`config.mk`:
```
export PLATFORM = asap7
export DESIGN_NAME = adc_seq_ctrl
export DESIGN_NICKNAME = d
export VERILOG_FILES = /design/src/rtl/adc_seq_ctrl.sv
export SDC_FILE = /design/constraint.sdc
export NUM_CORES = 1
export LEC_CHECK = 0
export BUFFER_PORTS_ARGS = -buffer_cell BUFx4_ASAP7_75t_R
export CORE_ASPECT_RATIO = 1.1
export CORE_MARGIN = 2.5
export CORE_UTILIZATION = 49
export CORNER = WC
export CTS_CLUSTER_DIAMETER = 25
export DETAILED_ROUTE_END_ITERATION = 8
export HOLD_SLACK_MARGIN = 5.0
export PLACE_DENSITY = 0.69
export SLEW_MARGIN = 20
export SYNTH_ARGS = -nofsm -noshare
export SYNTH_HDL_FRONTEND = slang
export SYNTH_SLANG_ARGS = --single-unit
```
`constraint.sdc`:
```
# times in ps, capacitances in fF
create_clock -name clk -period 1133 [get_ports clk]
set_clock_uncertainty 20 [all_clocks]
set_input_delay 226.6 -clock clk [delete_from_list [all_inputs] [get_ports clk]]
set_output_delay 226.6 -clock clk [all_outputs]
set_load 1 [all_outputs]
```
`src/rtl/adc_seq_ctrl.sv`:
```
// Configuration-and-capture sequencer for a serial-port ADC/codec: programs the
// control registers, enters data mode, then deframes the sample stream per channel.
module adc_seq_ctrl #(
  parameter int                    NUM_REGS      = 8,
  parameter logic [NUM_REGS*8-1:0] INIT_TABLE    = '0,
  parameter logic [15:0]           DATAMODE_WORD = 16'h4101,
  parameter int                    NUM_CH        = 6,
  parameter int                    TIMEOUT_CYC   = 4096
) (
  input  logic        clk,
  input  logic        rst_l,
  input  logic        SCLK,
  input  logic        SDOFS,
  input  logic        SDO,
  output logic        SDIFS,
  output logic        SDI,
  output logic        SE,
  input  logic        sync,
  input  logic        reinit,
  output logic [15:0] data_o,
  output logic [2:0]  ch_o,
  output logic        valid_o,
  output logic        cfg_done_o,
  output logic        err_o,
  output logic [2:0]  state_dbg
);

  typedef enum logic [2:0] {
    S_IDLE, S_CFG, S_DM, S_WAIT_FS, S_DATA, S_ERROR
  } state_t;

  localparam int TW = $clog2(TIMEOUT_CYC + 1);

  state_t        state;
  logic [2:0]    sclk_sr;
  logic [1:0]    sdo_sr;
  logic [1:0]    fs_sr;
  logic          rise, fall, sclk_edge, timed, timeout;
  logic [TW-1:0] tcnt;
  logic [3:0]    widx;
  logic [4:0]    bcnt;
  logic [15:0]   cur_word, nxt_word;
  logic [14:0]   rx_sh;
  logic [3:0]    rx_cnt;
  logic          rx_act;
  logic [2:0]    ch_cnt;

  // Word index NUM_REGS selects the data-mode entry word.
  function automatic logic [15:0] word_at(input logic [3:0] i);
    logic [15:0] w;
    w = DATAMODE_WORD;
    for (int k = 0; k < NUM_REGS; k++)
      if (i == k[3:0]) w = {2'b11, 3'b000, k[2:0], INIT_TABLE[8*k +: 8]};
    return w;
  endfunction

  assign rise      = sclk_sr[1] & ~sclk_sr[2];
  assign fall      = ~sclk_sr[1] & sclk_sr[2];
  assign sclk_edge = rise | fall;
  assign timed     = (state == S_CFG) || (state == S_DM) || (state == S_WAIT_FS);
  assign timeout   = timed && !sclk_edge && (tcnt == TW'(TIMEOUT_CYC - 1));
  assign cur_word  = word_at(widx);
  assign nxt_word  = word_at(widx + 4'd1);
  assign state_dbg = state;

  always_ff @(posedge clk or negedge rst_l) begin
    if (!rst_l) begin
      sclk_sr <= '0;
      sdo_sr  <= '0;
      fs_sr   <= '0;
    end else begin
      sclk_sr <= {sclk_sr[1:0], SCLK};
      sdo_sr  <= {sdo_sr[0], SDO};
      fs_sr   <= {fs_sr[0], SDOFS};
    end
  end

  always_ff @(posedge clk or negedge rst_l) begin
    if (!rst_l) begin
      state      <= S_IDLE;
      SDI        <= 1'b0;
      SDIFS      <= 1'b0;
      SE         <= 1'b0;
      data_o     <= '0;
      ch_o       <= '0;
      valid_o    <= 1'b0;
      cfg_done_o <= 1'b0;
      err_o      <= 1'b0;
      tcnt       <= '0;
      widx       <= '0;
      bcnt       <= '0;
      rx_sh      <= '0;
      rx_cnt     <= '0;
      rx_act     <= 1'b0;
      ch_cnt     <= '0;
    end else begin
      valid_o <= 1'b0;
      tcnt    <= (sclk_edge || !timed) ? '0 : tcnt + 1'b1;
      if (reinit) begin
        state      <= S_IDLE;
        SE         <= 1'b0;
        SDI        <= 1'b0;
        SDIFS      <= 1'b0;
        err_o      <= 1'b0;
        cfg_done_o <= 1'b0;
        rx_act     <= 1'b0;
      end else if (timeout) begin
        state <= S_ERROR;
        SE    <= 1'b0;
        SDI   <= 1'b0;
        SDIFS <= 1'b0;
        err_o <= 1'b1;
      end else begin
        case (state)
          S_IDLE: begin
            state  <= S_CFG;
            SE     <= 1'b1;
            widx   <= '0;
            bcnt   <= '0;
            rx_act <= 1'b0;
          end
          S_CFG, S_DM: begin
            // bcnt==16 means bit 0 is on the wire; the next rise starts the next word.
            if (rise) begin
              if (bcnt == 5'd16) begin
                if (state == S_DM) begin
                  state <= S_WAIT_FS;
                  SDI   <= 1'b0;
                  SDIFS <= 1'b0;
                end else begin
                  widx  <= widx + 4'd1;
                  SDI   <= nxt_word[15];
                  SDIFS <= 1'b1;
                  bcnt  <= 5'd1;
                  if (widx == 4'(NUM_REGS - 1)) state <= S_DM;
                end
              end else begin
                SDI   <= cur_word[4'd15 - bcnt[3:0]];
                SDIFS <= (bcnt == 5'd0);
                bcnt  <= bcnt + 5'd1;
              end
            end
          end
          S_WAIT_FS, S_DATA: begin
            if (state == S_DATA && sync) ch_cnt <= '0;
            if (fall) begin
              if (fs_sr[1]) begin
                rx_act <= 1'b1;
                rx_cnt <= 4'd1;
                rx_sh  <= {14'b0, sdo_sr[1]};
              end else if (rx_act) begin
                rx_sh  <= {rx_sh[13:0], sdo_sr[1]};
                rx_cnt <= rx_cnt + 4'd1;
                if (rx_cnt == 4'd15) begin
                  rx_act <= 1'b0;
                  if (state == S_WAIT_FS) begin
                    state      <= S_DATA;
                    cfg_done_o <= 1'b1;
                    ch_cnt     <= '0;
                  end else begin
                    data_o  <= {rx_sh, sdo_sr[1]};
                    ch_o    <= ch_cnt;
                    valid_o <= 1'b1;
                    ch_cnt  <= (sync || ch_cnt == 3'(NUM_CH - 1)) ? 3'd0 : ch_cnt + 3'd1;
                  end
                end
              end
            end
          end
          default: ;
        endcase
      end
    end
  end

endmodule

```
==> results.toml <==
[global_routing]
grtUsageTotal = 0.0489
grt_pass1_vias = 3333
grt_pass1_wl_mm = 1.63
grt_max_degree = 47
overflow = 0

[cts]
numCtsBuffers = 9
postCtsSetupBuffers = 0
clockBufferDepth = 2
htreeDepth = 3
ctsResizeCount = 0
insertion_delay_ps = 92
cts_root_buffer = "BUFx4"
clock_sinks = 80
holdBufCountCts = 0
tritoncts = "done"
clk_pin_slew_worst_paths_ps = 39

[status]
status = "finished, final reports clean"

[floorplan]
dieArea_um2 = 253
die_w_um = 15.4
start_util = 0.509
die_y_um = 16.4
rows = 41
io_pins = 35
core_um2 = 114

[final_layout]
multi_input_area_um2 = 24.0
fillers = 602
mostFrequentLayoutCells = "DFFASRHQNx1, TIEHIx1, INVx1, BUFx4, AND2x2"
utilization = 0.599
stdcell_area_um2 = 68.4
fin_nets = 507
fin_cells = 587
drive_above_1_share = 0.248
ff_latch_area_um2 = 30.3
antenna_cells = 0
synthToLayoutAreaGrowth_pct = 17.6

[sta]
slew_headroom = 0.458
finalHoldViolCount = 0
rsz0062_at_grt = "false"
tns_ps = 0
finalCriticalPeriod_ps = 647
timing.final.crit_share = 0.571
slew_viol_final = 0
fmax_ghz = 1.54
finalSetupViolCount = 0
tightest_slew_ps = 173

[yosys]
ys.flop_type = "DFFASRHQNx1"
syn_avg_cell_area_um2 = 0.150
syn_inst = 389
synth_seq_cells = 80
ys_types = 32
yosys_warnings = 1
yosysSeqAreaShare = 0.521
async_flop_share = 1.00
syn_area_um2 = 58.2

[detailed_routing]
drc = 0
finalWirelength_um = 984
firstDrtPassIters = 4
vias = 3736
viasPerCell = 6.36
drt_iter0_markers = 107
ant_nets = 0
routedWlPerCell_um = 1.68

[placed_design]
io_buffers = 34
placed_area_um2 = 66.2
routabilityCongestion = 0.551
dp_cells = 569
hpwl_um = 722

[worst_setup_path]
rr_worst_depth = 6
start_kind = "flop"
crit_required_ps = 1171
worstPathCellList = "NAND2x1, AND3x1, AND5x2, OR4x2, INVx3, AOI21x1"
slowest_delay_ps = 141
worstPathMaxFanout = 22
worst_ep_arrival_time_ps = 686
critPathCaptureType = "flop"
cp_slowest_cell = "DFFASRHQNx1"
path_class = "flop to flop"

[power]
p_comb_frac = 0.310
swShare = 0.358
p_per_area_nw_per_um2 = 2720
vdd_drop_max_v = 0.00144
p_sw_w = 0.0000666
pwr-share-seq = 0.457
power.share.clock = 0.233
internal_power_w = 0.000119
leakage_nw = 691

[worst_hold_path]
min_path_type = "flop to flop"
hold_depth = 1

[job]
max_cap_violations = 0
==> worst max-delay path: cells and delay by family (launching register included) <==
kind | cells | cell delay (ps)
and+or+nand+nor | 4 | 338
DFF | 1 | 141
buffers and inverters | 1 | 74
AOI/OAI and AO/OA | 1 | 30
==> Yosys cell counts (3+ instances only) <==
cell type | n | area, um^2
AND4x1 | 6 | 0.612
BUFx3 | 4 | 0.350
BUFx2 | 10 | 0.729
AND3x1 | 18 | 1.57
AND2x2 | 32 | 2.80
OR2x2 | 8 | 0.700
OR5x1 | 4 | 0.467
XOR2x2 | 4 | 0.642
INVx1 | 49 | 2.14
DFFASRHQNx1 | 80 | 30.3
AOI21x1 | 22 | 2.57
AO21x1 | 30 | 2.62
OAI21x1 | 25 | 2.92
XNOR2x2 | 3 | 0.481
OA21x2 | 15 | 1.53
OR3x1 | 26 | 2.27
NOR2x1 | 13 | 1.14
NAND2x1 | 18 | 1.57
OA211x2 | 4 | 0.467
==> per-stage QoR <==
| stage | setup slack [ps] | hold WS, ps | total power, W |
|---|---|---|---|
| finish | 486 | 47.7 | 0.000186 |
| global route | 457 | 53.5 | 0.000194 |
| CTS | 477 | 48.0 | 0.000187 |
| detailed placement | 483 | 48.3 | 0.000144 |
| global placement | 497 | 47.6 | 0.000143 |
| floorplan | 573 | 47.2 | 0.000135 |
==> sequential cells by signal (all words and copies together), names as in the netlist <==
register,count
fs_sr,2
valid_o,1
rx_act,1
SE,1
data_o,16
tcnt,13
sclk_sr,3
rx_sh,15
SDI,1
bcnt,5
state_dbg,3
SDIFS,1
ch_cnt,3
widx,4
ch_o,3
sdo_sr,2
cfg_done_o,1
rx_cnt,4
err_o,1
==> area by class of cell <==
type                            count  area share
Inverter                           52      0.0343
Timing Repair Buffer               38      0.0588
Sequential cell                    80       0.443
Tap cell                           82      0.0350
Clock inverter                      3     0.00384
Clock buffer                       13      0.0230
Tie cell                           80      0.0512
Multi-Input combinational cell    239       0.351
==> power by group through the flow <==
stage	sequential, W	clock [W]	combinational, W
after floorplan	0.0000820	0	0.0000535
after global placement	0.0000864	0	0.0000566
after detailed placement	0.0000867	0	0.0000573
after CTS	0.0000850	0.0000441	0.0000576
after global routing	0.0000863	0.0000467	0.0000610
final	0.0000849	0.0000434	0.0000577
==> metal layers <==
metal,routed length [um],global-route usage,up-vias
M1,-,-,1436
M2,402,0.115,2112
M3,492,0.0938,158
M4,65,0.0165,30
M5,23,0.0130,0
M6,0,0,0
M7,0,0,-
==> path summary, 6_finish.rpt <==
path                              startpoint   endpoint  slack (ps)
worst min register to register     sdo_sr[0]  sdo_sr[1]          48
worst max register to register  state_dbg[0]  data_o[3]         486
worst max-delay path            state_dbg[0]  data_o[3]         486
max in group asynchronous              rst_l    widx[3]         788
worst min-delay path               sdo_sr[0]  sdo_sr[1]          48
min in group asynchronous              rst_l  data_o[1]         137
==> logic make-up (layout without fill, tap and decap cells) <==
family | count (synthesis) | count (layout) | synth area share
buffers and inverters | 69 | 106 | 0.0654
DFF | 80 | 80 | 0.521
other | 1 | 80 | 0.000752
and+or+nand+nor | 131 | 131 | 0.207
xor gates and xnor gates | 7 | 7 | 0.0193
AOI/OAI and AO/OA | 101 | 101 | 0.186
Note: power is estimated with default switching activity, not from simulation.
